[config.mk]
export PLATFORM = ihp-sg13g2
export DESIGN_NAME = rsa_mod_in_deserializer
export DESIGN_NICKNAME = d
export VERILOG_FILES = /design/src/rtl/rsa_mod_in_deserializer.sv
export SDC_FILE = /design/constraint.sdc
export NUM_CORES = 1
export LEC_CHECK = 0
export ABC_AREA = 1
export BUFFER_PORTS_ARGS = -buffer_cell sg13g2_buf_2
export CORE_AREA = 20 20 345 590
export CTS_BUF_LIST = sg13g2_buf_2 sg13g2_buf_4 sg13g2_buf_8
export DETAILED_ROUTE_END_ITERATION = 8
export DIE_AREA = 0 0 365 610
export SYNTH_ARGS = -nofsm -noshare
export SYNTH_HDL_FRONTEND = slang
export SYNTH_SLANG_ARGS = --single-unit
[constraint.sdc]
create_clock -name clk -period 2.84 [get_ports clk]
set_input_delay 0.568 -clock clk [delete_from_list [all_inputs] [get_ports clk]]
set_output_delay 0.568 -clock clk [all_outputs]
set_load 0.02 [all_outputs]
[src/rtl/rsa_mod_in_deserializer.sv]
// Collects 3*WORDS stream words into one {msg, key, modulus} operand struct for the RSA core.
// o_data packs msg in the top MOD_WIDTH bits, then key, then modulus in the low bits.
module rsa_mod_in_deserializer #(
  parameter int unsigned MOD_WIDTH = 256,
  parameter int unsigned INT_WIDTH = 32
) (
  input  logic                   clk,
  input  logic                   rst_n,
  input  logic                   i_valid,
  output logic                   i_ready,
  input  logic [INT_WIDTH-1:0]   i_data,
  output logic                   o_valid,
  input  logic                   o_ready,
  output logic [3*MOD_WIDTH-1:0] o_data
);

  localparam int unsigned Words    = MOD_WIDTH / INT_WIDTH;
  localparam int unsigned WordIdxW = (Words > 1) ? $clog2(Words) : 1;

  typedef enum logic [0:0] {StCollect, StOut} state_e;

  state_e                 state_q, state_d;
  logic [WordIdxW-1:0]    word_idx_q, word_idx_d;
  logic [1:0]             field_idx_q, field_idx_d;
  logic                   i_ready_q, i_ready_d;
  logic                   o_valid_q, o_valid_d;
  logic [3*MOD_WIDTH-1:0] data_q, data_d;

  logic word_accept;
  logic last_in_field;
  logic last_word;

  // i_ready_q is only ever set while collecting, so it alone qualifies a word transfer.
  assign word_accept   = i_valid && i_ready_q;
  assign last_in_field = (word_idx_q == WordIdxW'(Words - 1));
  assign last_word     = last_in_field && (field_idx_q == 2'd2);

  always_comb begin
    state_d     = state_q;
    word_idx_d  = word_idx_q;
    field_idx_d = field_idx_q;
    i_ready_d   = i_ready_q;
    o_valid_d   = o_valid_q;
    data_d      = data_q;

    unique case (state_q)
      StCollect: begin
        i_ready_d = 1'b1;
        o_valid_d = 1'b0;
        if (word_accept) begin
          // Field 0 (msg) occupies the top slice, field 2 (modulus) the bottom.
          for (int unsigned f = 0; f < 3; f++) begin
            for (int unsigned w = 0; w < Words; w++) begin
              if (field_idx_q == 2'(f) && word_idx_q == WordIdxW'(w)) begin
                data_d[(2 - f) * MOD_WIDTH + w * INT_WIDTH +: INT_WIDTH] = i_data;
              end
            end
          end
          if (last_word) begin
            state_d     = StOut;
            word_idx_d  = '0;
            field_idx_d = '0;
            i_ready_d   = 1'b0;
            o_valid_d   = 1'b1;
          end else if (last_in_field) begin
            word_idx_d  = '0;
            field_idx_d = field_idx_q + 2'd1;
          end else begin
            word_idx_d  = word_idx_q + WordIdxW'(1);
          end
        end
      end
      StOut: begin
        i_ready_d = 1'b0;
        o_valid_d = 1'b1;
        if (o_valid_q && o_ready) begin
          state_d   = StCollect;
          o_valid_d = 1'b0;
          i_ready_d = 1'b1;
        end
      end
      default: begin
        state_d = StCollect;
      end
    endcase
  end

  always_ff @(posedge clk) begin
    if (!rst_n) begin
      state_q     <= StCollect;
      word_idx_q  <= '0;
      field_idx_q <= '0;
      i_ready_q   <= 1'b0;
      o_valid_q   <= 1'b0;
      data_q      <= '0;
    end else begin
      state_q     <= state_d;
      word_idx_q  <= word_idx_d;
      field_idx_q <= field_idx_d;
      i_ready_q   <= i_ready_d;
      o_valid_q   <= o_valid_d;
      data_q      <= data_d;
    end
  end

  assign i_ready = i_ready_q;
  assign o_valid = o_valid_q;
  assign o_data  = data_q;

endmodule
[ihp-sg13g2_excerpts/config.mk]
# Excerpt of ihp-sg13g2/config.mk
# A value set with ?= is a default, which the design's own settings replace.
export DONT_USE_CELLS += \
sg13g2_lgcp_1 \
sg13g2_sighold \
sg13g2_slgcp_1 \
sg13g2_dfrbp_2
export MIN_ROUTING_LAYER    ?= Metal2
export MAX_ROUTING_LAYER    ?= Metal5
[ihp-sg13g2_excerpts/tech.lef]
# Excerpt of ihp-sg13g2/lef/sg13g2_tech.lef
LAYER Metal2
  TYPE ROUTING ;
  DIRECTION VERTICAL ;
  PITCH 0.48 ;
  WIDTH 0.20 ;
END Metal2
LAYER Metal3
  TYPE ROUTING ;
  DIRECTION HORIZONTAL ;
  PITCH 0.42 ;
  WIDTH 0.20 ;
END Metal3
LAYER Metal4
  TYPE ROUTING ;
  DIRECTION VERTICAL ;
  PITCH 0.48 ;
  WIDTH 0.20 ;
END Metal4
LAYER Metal5
  TYPE ROUTING ;
  DIRECTION HORIZONTAL ;
  PITCH 0.42 ;
  WIDTH 0.20 ;
END Metal5
# Excerpt of ihp-sg13g2/lef/sg13g2_stdcell.lef
SITE CoreSite
  CLASS CORE ;
  SIZE 0.48 BY 3.78 ;
END CoreSite
[ihp-sg13g2_excerpts/setRC.tcl]
# Excerpt of ihp-sg13g2/setRC.tcl
# kohm/um and pF/um, for estimates until the routed wires are extracted.
set_layer_rc -layer Metal2 -resistance 2.53519E-03 -capacitance 1.69121E-04
set_layer_rc -layer Metal3 -resistance 1.54329E-03 -capacitance 1.82832E-04
set_layer_rc -layer Metal4 -resistance 6.31424E-04 -capacitance 1.66454E-04
set_layer_rc -layer Metal5 -resistance 6.84051E-04 -capacitance 8.57431E-05
set_wire_rc -signal -resistance 2.07259E-03 -capacitance 1.73072E-04
set_wire_rc -clock -resistance 2.48603E-03 -capacitance 1.44812E-04
[ihp-sg13g2_excerpts/cells.lib]
/* An excerpt, not the whole library; the values are those that the flow read. Cells: for some kinds
   of gate, the type with the most total area after synthesis of run 1. Some cells of the worst
   setup path after synthesis of run 1 are included. Some of that path's arcs have their delay
   table, with only the index points near the path's slews and loads. Further tables are examples,
   with their first few index points only. Everything else is left out. */
/* ihp-sg13g2/lib/sg13g2_stdcell_typ_1p20V_25C.lib */
library (sg13g2_stdcell_typ_1p20V_25C) {
  delay_model : table_lookup;
  capacitive_load_unit (1,pf);
  leakage_power_unit : "1pW";
  time_unit : "1ns";
  voltage_unit : "1V";
  nom_temperature : 25;
  nom_voltage : 1.2;
  operating_conditions (sg13g2_stdcell_typ_1p20V_25C) {
    process : 1;
    temperature : 25;
    voltage : 1.2;
  }
  lu_table_template (TIMING_DELAY_7x7ds1) {
    variable_1 : input_net_transition;
    variable_2 : total_output_net_capacitance;
  }
  power_lut_template (passive_POWER_7x1ds1) {
    variable_1 : input_transition_time;
  }
  cell (sg13g2_a21oi_1) {
    area : 9.072;
    cell_leakage_power : 114.477;
    pin (Y) {
      direction : "output";
      function : "!((A1*A2)+B1)";
    }
    pin (A1) {
      direction : "input";
      capacitance : 0.00301392;
    }
    pin (A2) {
      direction : "input";
      capacitance : 0.00304949;
    }
    pin (B1) {
      direction : "input";
      capacitance : 0.00287829;
    }
  }
  cell (sg13g2_buf_8) {
    area : 23.5872;
    pin (X) {
      direction : "output";
      function : "A";
      timing () {
        related_pin : "A";
        timing_sense : positive_unate;
        timing_type : combinational;
        cell_fall (TIMING_DELAY_7x7ds1) {
          index_1 ("0.0186, 0.0966, 0.174");
          index_2 ("0.001, 0.1872");
          values ( \
            "0.0630408, 0.128584", \
            "0.100198, 0.166951", \
            "0.124937, 0.193854" \
          );
        }
      }
    }
    pin (A) {
      direction : "input";
      capacitance : 0.00856578;
    }
  }
  cell (sg13g2_dfrbpq_1) {
    area : 48.9888;
    cell_leakage_power : 510.516;
    pin (Q) {
      direction : "output";
      function : "IQ";
    }
    pin (CLK) {
      direction : "input";
      capacitance : 0.00276968;
      internal_power () {
        rise_power (passive_POWER_7x1ds1) {
          index_1 ("0.0186, 0.0966");
          values ( \
            "0.0110468, 0.0106605" \
          );
        }
      }
    }
    pin (D) {
      direction : "input";
      capacitance : 0.00141962;
    }
    pin (RESET_B) {
      direction : "input";
      capacitance : 0.00508666;
    }
    ff (IQ,IQN) {
      clear : "RESET_B'";
      clocked_on : "CLK";
      next_state : "D";
    }
  }
  cell (sg13g2_nand2_2) {
    area : 10.8864;
    pin (Y) {
      direction : "output";
      function : "!(A*B)";
      timing () {
        related_pin : "A";
        timing_sense : negative_unate;
        timing_type : combinational;
        cell_fall (TIMING_DELAY_7x7ds1) {
          index_1 ("0.0186, 0.0966, 0.174");
          index_2 ("0.001, 0.0468, 0.078");
          values ( \
            "0.027759, 0.128487, 0.194985", \
            "0.0486642, 0.169885, 0.237191", \
            "0.0604594, 0.205843, 0.277278" \
          );
        }
      }
    }
    pin (A) {
      direction : "input";
      capacitance : 0.00559162;
    }
    pin (B) {
      direction : "input";
      capacitance : 0.00571313;
    }
  }
  cell (sg13g2_nand3_1) {
    area : 9.072;
    cell_leakage_power : 87.1848;
    pin (Y) {
      direction : "output";
      function : "!(A*B*C)";
      timing () {
        related_pin : "C";
        timing_sense : negative_unate;
        timing_type : combinational;
        cell_fall (TIMING_DELAY_7x7ds1) {
          index_1 ("0.0186, 0.0966, 0.174");
          index_2 ("0.001, 0.0234");
          values ( \
            "0.0571511, 0.192513", \
            "0.0828929, 0.223763", \
            "0.099889, 0.250183" \
          );
        }
      }
    }
    pin (A) {
      direction : "input";
      capacitance : 0.00287977;
    }
    pin (B) {
      direction : "input";
      capacitance : 0.00300949;
    }
    pin (C) {
      direction : "input";
      capacitance : 0.00297917;
    }
  }
  cell (sg13g2_nor2b_2) {
    area : 12.7008;
    pin (Y) {
      direction : "output";
      function : "!(A+!B_N)";
      timing () {
        related_pin : "A";
        timing_sense : negative_unate;
        timing_type : combinational;
        cell_rise (TIMING_DELAY_7x7ds1) {
          index_1 ("0.0186, 0.0966, 0.174");
          index_2 ("0.001, 0.0468");
          values ( \
            "0.0307219, 0.166918", \
            "0.0513053, 0.202243", \
            "0.0617032, 0.235822" \
          );
        }
      }
    }
    pin (A) {
      direction : "input";
      capacitance : 0.00567165;
    }
    pin (B_N) {
      direction : "input";
      capacitance : 0.00268047;
    }
  }
}
-- Word-level counts from Yosys, hierarchy flattened
Index checks and enable logic that the tools add are counted.
W data, S select, Z words.
- bits in writable memories: 0
- memories kept: 0
- bits in read-only memories: 0
- bits in latches: 0
- output and inout port bits: 770
- flip-flop bits (word level): 775
- bits of input ports: 36
- bitwise operators: 1
- $add $sub $neg: 2
- order comparisons: 0
- reductions and logical operators: 55
- muxes and demuxes: 12
- div/mod/pow operators: 0
- shift operators: 0
- multipliers: 0
- equality and inequality tests: 9
- operator list (operator ; number):
    $reduce_and A3 Y1 ; 25
    $logic_and A1 B1 Y1 ; 26
    $eq A3 B3 Y1 const B ; 4
    $eq A3 B2 Y1 const B ; 2
    $mux W1 ; 6
    $mux W3 ; 2
    $mux W2 ; 2
    $pmux W1 S2 ; 2
    $add A3 B1 Y3 const B ; 1
    $eq A3 B1 Y1 const B ; 1
    $logic_not A3 Y1 ; 1
    $add A2 B1 Y2 const B ; 1
    $eq A2 B1 Y1 const B ; 1
    $eq A2 B2 Y1 const B ; 1
    $logic_not A2 Y1 ; 1
    $reduce_and A2 Y1 ; 1
    $reduce_bool A2 Y1 ; 1
    $not A1 Y1 ; 1

-- Logic depth before layout (Yosys ltp)
Gate-level depths: netlist of run 1.
- depth after elaboration: 5
- depth in mapped cells: 10
- gate-level depth less buffers: 6

-- Least setup slack after synthesis of run 1
Ideal clock, no wire load.
- path type: input -> register
- start: in i_valid
- end: reg data_q[482], in the netlist o_data[482]
- stages: 9
- setup time: 119 ps
- setup slack: 1464 ps
- required time: 2721 ps
- data arrival time: 1257 ps
- cell sequence: nand3_1 -> buf_4 -> nor2b_2 -> buf_8 -> nand2_2 -> buf_8 -> buf_16 -> nand2b_1 -> nor2b_2
- longest elaborated chain between the ends: 2
- RTL lines (element ; line ; RTL):
    start, declared ; 9 ; input logic i_valid,
    $logic_and A1 B1 Y1 ; 34 ; assign word_accept = i_valid && i_ready_q;
    $reduce_and A3 Y1 (no source line) ; n/a ;
    end signal, assigned ; 102 ; data_q <= data_d;
    end, declared ; 27 ; logic [3*MOD_WIDTH-1:0] data_q, data_d;
Every way passes these cells.
A chain may end at the register's enable or synchronous reset.

-- Worst setup path in the final report of run 1
- start: reg word_idx_q[0]
- end: reg data_q[260], in the netlist o_data[260]
- longest elaborated chain between the ends: 3
- RTL lines (element ; line ; RTL):
    start, declared ; 23 ; logic [WordIdxW-1:0] word_idx_q, word_idx_d;
    start signal, assigned ; 98 ; word_idx_q <= word_idx_d;
    $logic_not A3 Y1 ; 54 ; if (field_idx_q == 2'(f) && word_idx_q == WordIdxW'(w)) begin
    $logic_and A1 B1 Y1 ; 54 ;
    $reduce_and A3 Y1 (no source line) ; n/a ;
Every way passes these cells.

-- Cells and area after synthesis of run 1, for the excerpt's cell types
- cells by type (library cell ; number ; area (um^2)):
    dfrbpq_1 ; 775 ; 37966.3
    nand3_1 ; 772 ; 7003.6
    a21oi_1 ; 707 ; 6413.9
    buf_8 ; 227 ; 5354.3
    nor2b_2 ; 52 ; 660.4
    nand2_2 ; 42 ; 457.2
    types not in the excerpt (17) ; 1843 ; 15250.0
    total ; 4418 ; 73105.8

-- Worst setup path after synthesis of run 1, arc by arc
Ideal clock, no wire load.
- path type: input -> register
- input arrival: 0.5680 ns
- arc by arc (library cell ; timing arc ; edges ; slew at the input (ns) ; fanout ; load (pF) ; cell delay (ns)):
    nand3_1 ; C -> Y ; rise -> fall ; 0.0000 ; 1 ; 0.0036 ; 0.0662
    buf_4 ; A -> X ; fall -> fall ; 0.0631 ; 8 ; 0.0338 ; 0.1067
    nor2b_2 ; A -> Y ; fall -> rise ; 0.0414 ; 1 ; 0.0087 ; 0.0604
    buf_8 ; A -> X ; rise -> rise ; 0.0575 ; 8 ; 0.0903 ; 0.1099
    nand2_2 ; A -> Y ; rise -> fall ; 0.0587 ; 1 ; 0.0084 ; 0.0565
    buf_8 ; A -> X ; fall -> fall ; 0.0443 ; 6 ; 0.0590 ; 0.0958
    buf_16 ; A -> X ; fall -> fall ; 0.0381 ; 10 ; 0.0291 ; 0.0774
    nand2b_1 ; B -> Y ; fall -> rise ; 0.0221 ; 1 ; 0.0027 ; 0.0323
    nor2b_2 ; B_N -> Y ; rise -> rise ; 0.0267 ; 1 ; 0.0014 ; 0.0837
- data arrival time: 1.2571 ns
- required time: 2.7210 ns
- setup slack: 1.4639 ns

==> results of run 1 <==
-- cells in the mapped netlist, drive strengths merged --
| cell | n |
|---|---|
| dfrbpq | 775 |
| nor2b | 66 |
| tiehi | 1 |
| nand2 | 773 |
| o21ai | 3 |
| nand3 | 772 |
| nor3 | 8 |
| buf | 495 |
| a21oi | 707 |
| inv | 41 |
| nand2b | 65 |
| nor2 | 711 |
| and3 | 1 |
-- cells by family (layout without fill, tap and decap cells) --
group	after synthesis	in the layout	share of synthesized area (%)
AO/OA/AOI/OAI	710	710	8.81
buffers and inverters	536	1742	12.7
flip-flops	775	775	51.9
other	1	775	0.00993
AND/OR/NAND/NOR	2396	2396	26.5
-- cell type report --
class                           instances  area share (%)
Inverter                               41           0.464
Timing Repair Buffer                 1569            15.2
Tie cell                              775            6.54
Clock inverter                          2          0.0190
Multi-Input combinational cell       3106            30.0
Sequential cell                       775            44.1
Clock buffer                          130            3.56
-- state kept, by name, indices dropped and copies added (netlist names) --
signal / cells
o_data: 768
word_idx_q: 3
field_idx_q: 2
i_ready: 1
o_valid: 1
-- path summary, 6_finish.rpt --
path | to | slack (ns) | cells after the start
max | o_data[260] | 0.91 | 7
min | o_data[330] | 0.28 | 2
max reg2reg | o_data[260] | 0.91 | 7
min reg2reg | o_data[330] | 0.28 | 2
-- through the flow --
stage	cell area (um^2)	util, %	hold WS (ns)
finish	86000	46.8	0.284
global route	86000	46.8	0.293
CTS	86000	46.8	0.288
detailed placement	82900	45.1	0.277
global placement	82900	45.1	0.276
floorplan	78700	-	0.301
-- critical path, stage by stage, from the launching register on --
cell and delay, ns:
dfrbpq_1 0.25, nor3_1 0.65, buf_1 0.30, buf_1 0.17
buf_1 0.20, nand3_1 0.13, nand2_1 0.06, nor2_1 0.04
-- power groups by stage --
stage	Clock (mW)	Combinational (mW)	Sequential (mW)
after detailed placement	0	1.15	15.0
final	6.28	1.17	14.8
after global routing	6.69	1.30	14.8
after CTS	6.28	1.16	14.8
after floorplan	0	0.728	15.0
after global placement	0	1.15	15.0
-- layer usage --
layer   part of all wire [%]  up-vias
Metal5                  0.19        -
Metal4                   7.6       51
Metal3                    42     1597
Metal2                    50    17439
Metal1                     -    18348
==> flow_summary.yaml, run 1 <==
run_status:
  outcome: "finished, violations left"
  violations: "fanout limit"
power:
  p_per_area_nw_per_um2: 259
  p_leak_nw: 6450
  netSwitchingFraction_pct: 17.3
  vdd_ir_drop_max_mv: 6.29
  p_sw_mw: 3.85
  power.share.sequential_pct: 66.6
  p_int_mw: 18.4
  clkPwrFrac_pct: 28.2
  comb_power_share_pct: 5.2
  total_power_mw: 22.3
synth:
  synth_top_area_share_pct: 51.9
  seq_area_frac_synth_pct: 51.9
  synth-warning-count: 1
  synth.avg_cell_area_um2: 16.5
  synth-seq-cells: 775
  syn_inst: 4418
  synth_cell_types: 23
  synth_top_area_cell: "dfrbpq_1"
  syn_area_um2: 73100
  synth_area_leaders: "dfrbpq_1 52%, nand3_1 9.6%, a21oi_1 8.8%"
sta:
  slew_viol_final: 0
  fmax_mhz: 518
  fin_crit_sh_pct: 68.0
  hold_viol: 0
  tightestPinTransition_ns: 0.799
  fin_skew_ns: 0.0188
  relSlewSlack_pct: 68.1
  timing.final.ws_setup_ns: 0.908
  fanout_violations: 1
  finalSetupViolations: 0
  tns_ns: 0
  fin_crit_ns: 1.93
  rsz0062_at_grt: "no"
final_layout:
  instances_no_fill: 6398
  diodes: 0
  layout.nets: 6419
  mostFrequentLayoutCell: "buf_2"
  final_cell_mix: "849 x buf_2, 775 x dfrbpq_1, 775 x tiehi"
  drive_gt1_share_pct: 17.6
  fill_cells: 11199
  seqCellArea_um2: 38000
  multi_input_area_um2: 25800
  syn_to_final_growth_pct: 17.7
worst_setup_path:
  worstSetupEndpointType: "flop"
  cp-start-kind: "flop"
  critPathKind: "reg -> reg"
  regToRegStartpoint: "word_idx_q[0]"
  cp_max_fo: 8
  required_ns: 3.15
  arrival_ns: 2.25
  startpoint: "word_idx_q[0]"
global_route:
  metal3_usage_pct: 19.6
  overflow: 0
  grt_util_metal4_pct: 1.54
  gr-max-usage-layer: "Metal2"
  grt_pass1_vias: 35387
  metal2_usage_pct: 33.1
  antenna_found_initial: 12
  grt_max_degree: 17
  grt_pass1_wl_um: 318000
  track_usage_pct: 13.2
clock_network:
  post-cts-setup-buffers: 0
  h-tree-depth: 4
  clock_path_buffers: 3
  numCtsBuffers: 115
  hold_buffers: 0
  clock-sinks: 775
  cts_resized: 0
  root_buffer: "buf_8"
  clk_pin_slew_ns: 0.04
  cts_tree: "done"
  clkLatencyLatePin_ns: 0.44
min_path:
  worstHoldPathType: "reg -> reg"
  hold_start: "o_data[330]"
detailed_routing:
  ant_nets: 0
  wl_metal2_um: 117000
  wl_um: 233000
  drt_iter0_drc: 2975
  wire_per_inst_um: 36.5
  viasPerCell: 5.85
  num_vias: 37435
  wl_metal4_um: 17700
  dr_wl_metal3_um: 97600
  first_pass_iters: 5
  route.detailed.drc: 0
floorplan:
  start_util_pct: 39.7
  die_w_um: 365
  pin_count: 806
  n_tap_cell: 0
  core-area_um2: 184000
  die_h_um: 610
  rows: 150
  die-area_um2: 223000
place:
  dpl_worst_slack_ns: 0.576
  post-dp-hpwl_um: 188000
  portBuffers: 805
  place_congestion: 0.665
  dp_cells: 6266
run:
  maxCapViolCount: 0
No activity file was read; power rests on OpenSTA's default activity.
==> run 2: changes to the inputs <==
Clock period 2.84 ns to 1.7 ns, I/O delays scaled along.
==> run 2 against run 1 <==
Against the previous run:
- the flow still finishes with violations (fanout limit)
- non-clock buffer count increased by 127
- worst hold slack got worse by 0.13 ns
- wire length rose by 1.2%
- final cell count grew 2.0%
- sequential cell count unchanged
- final area up 3.4%
- critical endpoint is now o_data[187]
==> flow_summary.yaml, run 2 (synthesis results as in run 1) <==
final_layout:
  final_cell_mix: "977 x buf_2, 775 x dfrbpq_1, 775 x tiehi"
  final_core_util_pct: 48.3
  layout.nets: 6546
  fill_cells: 11028
  instances_no_fill: 6525
  stdcell_area_um2: 88900
  largest_reg_flops: 768
  syn_to_final_growth_pct: 21.6
  mostFrequentLayoutCell: "buf_2"
  drive_gt1_share_pct: 21.1
sta:
  timing.final.ws_setup_ns: 0.164
  fin_crit_ns: 1.54
  fanout_violations: 2
  rsz0062_at_grt: "no"
  hold_viol: 0
  tns_ns: 0
  slew_viol_final: 0
  relSlewSlack_pct: 84.6
  fmax_mhz: 651
  tightestPinTransition_ns: 0.387
  finalSetupViolations: 0
  fin_crit_sh_pct: 90.4
  fin_skew_ns: 0.0134
detailed_routing:
  wire_per_inst_um: 36.2
  first_pass_iters: 5
  num_vias: 37636
  route.detailed.drc: 0
  drt_iter0_drc: 2719
  wl_um: 236000
  ant_nets: 0
  viasPerCell: 5.77
power:
  vdd_ir_drop_max_mv: 19.4
  p_per_area_nw_per_um2: 421
  p_leak_nw: 6350
global_route:
  grt_pass1_vias: 35829
  track_usage_pct: 13.4
  overflow: 0
  grt_pass1_wl_um: 323000
  antenna_found_initial: 5
  grt_max_degree: 17
clock_network:
  clock_path_buffers: 3
  cts_tree: "done"
  hold_buffers: 0
  post-cts-setup-buffers: 0
  clk_pin_slew_ns: 0.04
  numCtsBuffers: 115
  root_buffer: "buf_8"
  clkLatencyLatePin_ns: 0.44
  h-tree-depth: 4
  clock-sinks: 775
  cts_resized: 0
worst_setup_path:
  regToRegStartpoint: "o_valid"
  required_ns: 2.02
  cp-start-kind: "flop"
  cp_max_fo: 8
  reg2reg_depth: 12
  r2r_end: "o_data[187]"
  reg2reg_setup_slack_ns: 0.16
  startpoint: "o_valid"
  critPathKind: "reg -> reg"
  crit_end: "o_data[187]"
  worstSetupEndpointType: "flop"
  arrival_ns: 1.85
floorplan:
  die-area_um2: 223000
  rows: 150
  start_util_pct: 39.7
  die_h_um: 610
  n_tap_cell: 0
  die_w_um: 365
  pin_count: 806
  core-area_um2: 184000
min_path:
  hold_start: "o_ready"
  worstHoldPathType: "in -> reg"
  holdPathStages: 3
place:
  place_area_um2: 85800
  place_congestion: 0.671
  dpl_worst_slack_ns: -0.0309
  post-dp-hpwl_um: 190000
  portBuffers: 805
  dp_cells: 6393
run_status:
  outcome: "finished, violations left"
  violations: "fanout limit"
run:
  maxCapViolCount: 0
==> run 2: cell types whose count changed in the layout (fill, tap and decap cells not counted), sizes merged <==
cell,before,now
buf,1699,1826
antennanp,0,1
inv,43,42
==> run 2: layout make-up <==
cell class	instances	area (um^2)	share of cell area [%]
Multi-Input combinational cell	3106	25900	29.1
Tie cell	775	5620	6.32
Clock inverter	1	18.1	0.0204
Inverter	41	399	0.449
Clock buffer	130	3070	3.45
Antenna cell	1	5.44	0.00612
Sequential cell	775	38000	42.7
Timing Repair Buffer	1696	16000	18.0
==> run 2: worst min path at each step <==
stage	to	slack, ns
final	o_valid	0.16
after global placement	o_data[589]	0.28
after CTS	o_valid	0.08
after detailed placement	o_data[530]	0.28
after global routing	o_valid	0.06
after floorplan	field_idx_q[0]	0.30
==> run 2: metrics by stage <==
stage               hold slack, ns  power, mW
CTS                         0.0774       37.4
floorplan                    0.301       26.3
global route                0.0605       38.3
global placement             0.275       27.2
finish                       0.155       37.4
detailed placement           0.277       27.2
==> run 2: layer usage <==
layer	up-vias	GRT usage, %	wire, um
Metal1	18600	-	-
Metal2	17609	34.0	122000
Metal3	1396	19.7	97900
Metal4	31	1.47	16000
Metal5	-	0	141
==> run 2: report_power, final <==
| part | switching (mW) | internal [mW] |
|---|---|---|
| Sequential | 0.0431 | 24.8 |
| Clock | 4.87 | 5.62 |
| Combinational | 1.56 | 0.584 |
==> run 2: worst max-delay path: stages (launching register included) <==
cell and delay [ns]:
dfrbpq_1 0.23, inv_2 0.04, nand3_1 0.07, buf_2 0.15, nor2_2 0.08, buf_8 0.13, buf_8 0.11, buf_8 0.07
buf_1 0.15, buf_1 0.18, nand3_1 0.10, nand2_1 0.06, nor2_1 0.03
==> run 3: changes to the inputs <==
==> constraint.sdc (replaced) <==
create_clock -name clk -period 1.7 [get_ports clk]
set_input_delay 0.17 -clock clk [delete_from_list [all_inputs] [get_ports clk]]
set_output_delay 0.17 -clock clk [all_outputs]
set_load 0.02 [all_outputs]
==> run 3 against run 2 <==
Against the previous run:
- the flow still finishes with violations (fanout limit)
- largest power group unchanged
- die area unchanged
- count of clock-buffer cells in the layout decreased by 1
- final cell count decreased by 0.72%
- largest cell class unchanged
- combinational power decreased by 5%
- total power decreased by 0.17%
- clock power about the same
- register-to-register slack about the same
- core utilization decreased by 0.81 points
==> flow_summary.yaml, run 3 (synthesis results as in run 1) <==
run_status:
  outcome: "finished, violations left"
  violations: "fanout limit"
detailed_routing:
  wl_metal2_um: 121000
  wl_um: 235000
  ant_nets: 0
  viasPerCell: 5.82
  dr_wl_metal3_um: 98900
  drt_iter0_drc: 2833
  first_pass_iters: 5
  wire_per_inst_um: 36.2
  route.detailed.drc: 0
  num_vias: 37684
  wl_metal4_um: 14500
worst_setup_path:
  cp_slowest_cell: "dfrbpq_1"
  cp-start-kind: "flop"
  critPathKind: "reg -> reg"
  path_cells: "inv_2 -> nor3_1 -> buf_2 -> buf_2 -> buf_1 -> buf_1 -> nand3_1 -> nand2_1 -> nor2_1"
  arrival_ns: 1.84
  worstSetupEndpointType: "flop"
  cp_max_fo: 8
  crit_buf_inv: 5
  critPathMaxStageDelay_ns: 0.27
  cp_top_family: "buffers and inverters"
  required_ns: 2.01
final_layout:
  stdcell_area_um2: 87400
  seqCellArea_um2: 38000
  largest_reg_flops: 768
  mostFrequentLayoutCell: "buf_2"
  syn_to_final_growth_pct: 19.6
  layout.nets: 6498
  multi_input_area_um2: 25800
  final_cell_mix: "923 x buf_2, 775 x dfrbpq_1, 775 x tiehi"
  drive_gt1_share_pct: 19.3
  fill_cells: 11144
sta:
  rsz0062_at_grt: "no"
  tightestPinTransition_ns: 0.403
  fmax_mhz: 655
  fanout_violations: 2
  timing.final.ws_setup_ns: 0.173
  hold_viol: 0
  fin_crit_sh_pct: 89.8
  finalSetupViolations: 0
  fin_crit_ns: 1.53
  tns_ns: 0
  relSlewSlack_pct: 83.9
  slew_viol_final: 0
  fin_skew_ns: 0.0182
  hold-worst-slack_ns: 0.0750
place:
  dpl_worst_slack_ns: 0.165
  place_area_um2: 84300
  post-dp-hpwl_um: 188000
  portBuffers: 805
  place_congestion: 0.651
clock_network:
  numCtsBuffers: 115
  root_buffer: "buf_8"
  clkLatencyLatePin_ns: 0.44
  cts_resized: 0
  clock_path_buffers: 3
  clk_pin_slew_ns: 0.04
  clock-sinks: 775
  post-cts-setup-buffers: 0
  h-tree-depth: 4
  cts_tree: "done"
power:
  p_int_mw: 30.8
  clkPwrFrac_pct: 28.2
  power.share.sequential_pct: 66.4
  comb_power_share_pct: 5.5
  netSwitchingFraction_pct: 17.5
  p_sw_mw: 6.53
  p_leak_nw: 6390
  vdd_ir_drop_max_mv: 11.1
  p_per_area_nw_per_um2: 427
  total_power_mw: 37.4
floorplan:
  die_h_um: 610
  core-area_um2: 184000
  die_w_um: 365
  start_util_pct: 39.7
  pin_count: 806
  die-area_um2: 223000
  n_tap_cell: 0
  rows: 150
global_route:
  grt_pass1_wl_um: 320000
  antenna_found_initial: 13
  grt_pass1_vias: 35347
  track_usage_pct: 13.3
  grt_max_degree: 17
  overflow: 0
min_path:
  worstHoldPathType: "in -> reg"
run:
  maxCapViolCount: 0
[run 3: cell count changes in the layout (fill, tap and decap cells not counted)]
| cell | delta |
|---|---|
| buf_4 | -18 |
| inv_1 | +1 |
| buf_2 | -54 |
| nor3_2 | -1 |
| nor3_1 | +1 |
| buf_1 | +77 |
| inv_2 | +1 |
| buf_8 | -57 |
| dlygate4sd3_1 | +3 |
[run 3: worst register-to-register path, stage by stage (launching register included)]
cell      delay, ns
dfrbpq_1       0.27
inv_2          0.07
nor3_1         0.16
buf_2          0.22
buf_2          0.17
buf_1          0.17
buf_1          0.15
nand3_1        0.10
nand2_1        0.06
nor2_1         0.04
[run 3: final cells by class]
type                       instances  share of cell area [%]
multi-input combinational       3106                    29.6
clock inverter                     3                  0.0353
timing repair buffer            1648                    16.6
clock buffer                     129                    3.48
inverter                          41                   0.456
antenna                            1                 0.00622
sequential                       775                    43.4
tie                              775                    6.43
[run 3: repair_timing]
item | in CTS | in global routing
setup endpoints to repair | 0 | 0
hold buffers | 3 | 0
endpoints found under the hold margin | 4 | 0
[run 3: worst paths after layout]
kind	start	endpoint	slack, ns	depth (start not counted)
setup reg to reg	word_idx_q[0]	o_data[319]	0.17	9
hold reg to reg	o_data[734]	o_data[734]	0.29	2
setup / recovery	word_idx_q[0]	o_data[319]	0.17	9
hold / removal	i_data[6]	o_data[166]	0.08	5
[run 3: per-stage QoR]
stage	std cells	utilization [%]
4_1_cts	6477	47.5
3_3_place_gp	6341	45.8
3_5_place_dp	6342	45.8
2_1_floorplan	5192	-
6_report	6478	47.5
5_1_grt	6477	47.5
[run 3: power by group through the flow]
stage	clock, mW	sequential [mW]	combinational, mW
floorplan	0	25.1	1.22
global placement	0	25.1	2.00
detailed placement	0	25.1	2.01
CTS	10.5	24.8	2.02
global route	11.2	24.8	2.26
finish	10.5	24.8	2.04
[run 3: routing by layer]
| layer | vias to the layer above | global-route usage [%] | share of wire [%] |
|---|---|---|---|
| Metal5 | - | 0 | 0.14 |
| Metal2 | 17612 | 33.9 | 52 |
| Metal3 | 1515 | 19.9 | 42 |
| Metal4 | 39 | 0.783 | 6.2 |
| Metal1 | 18518 | - | - |
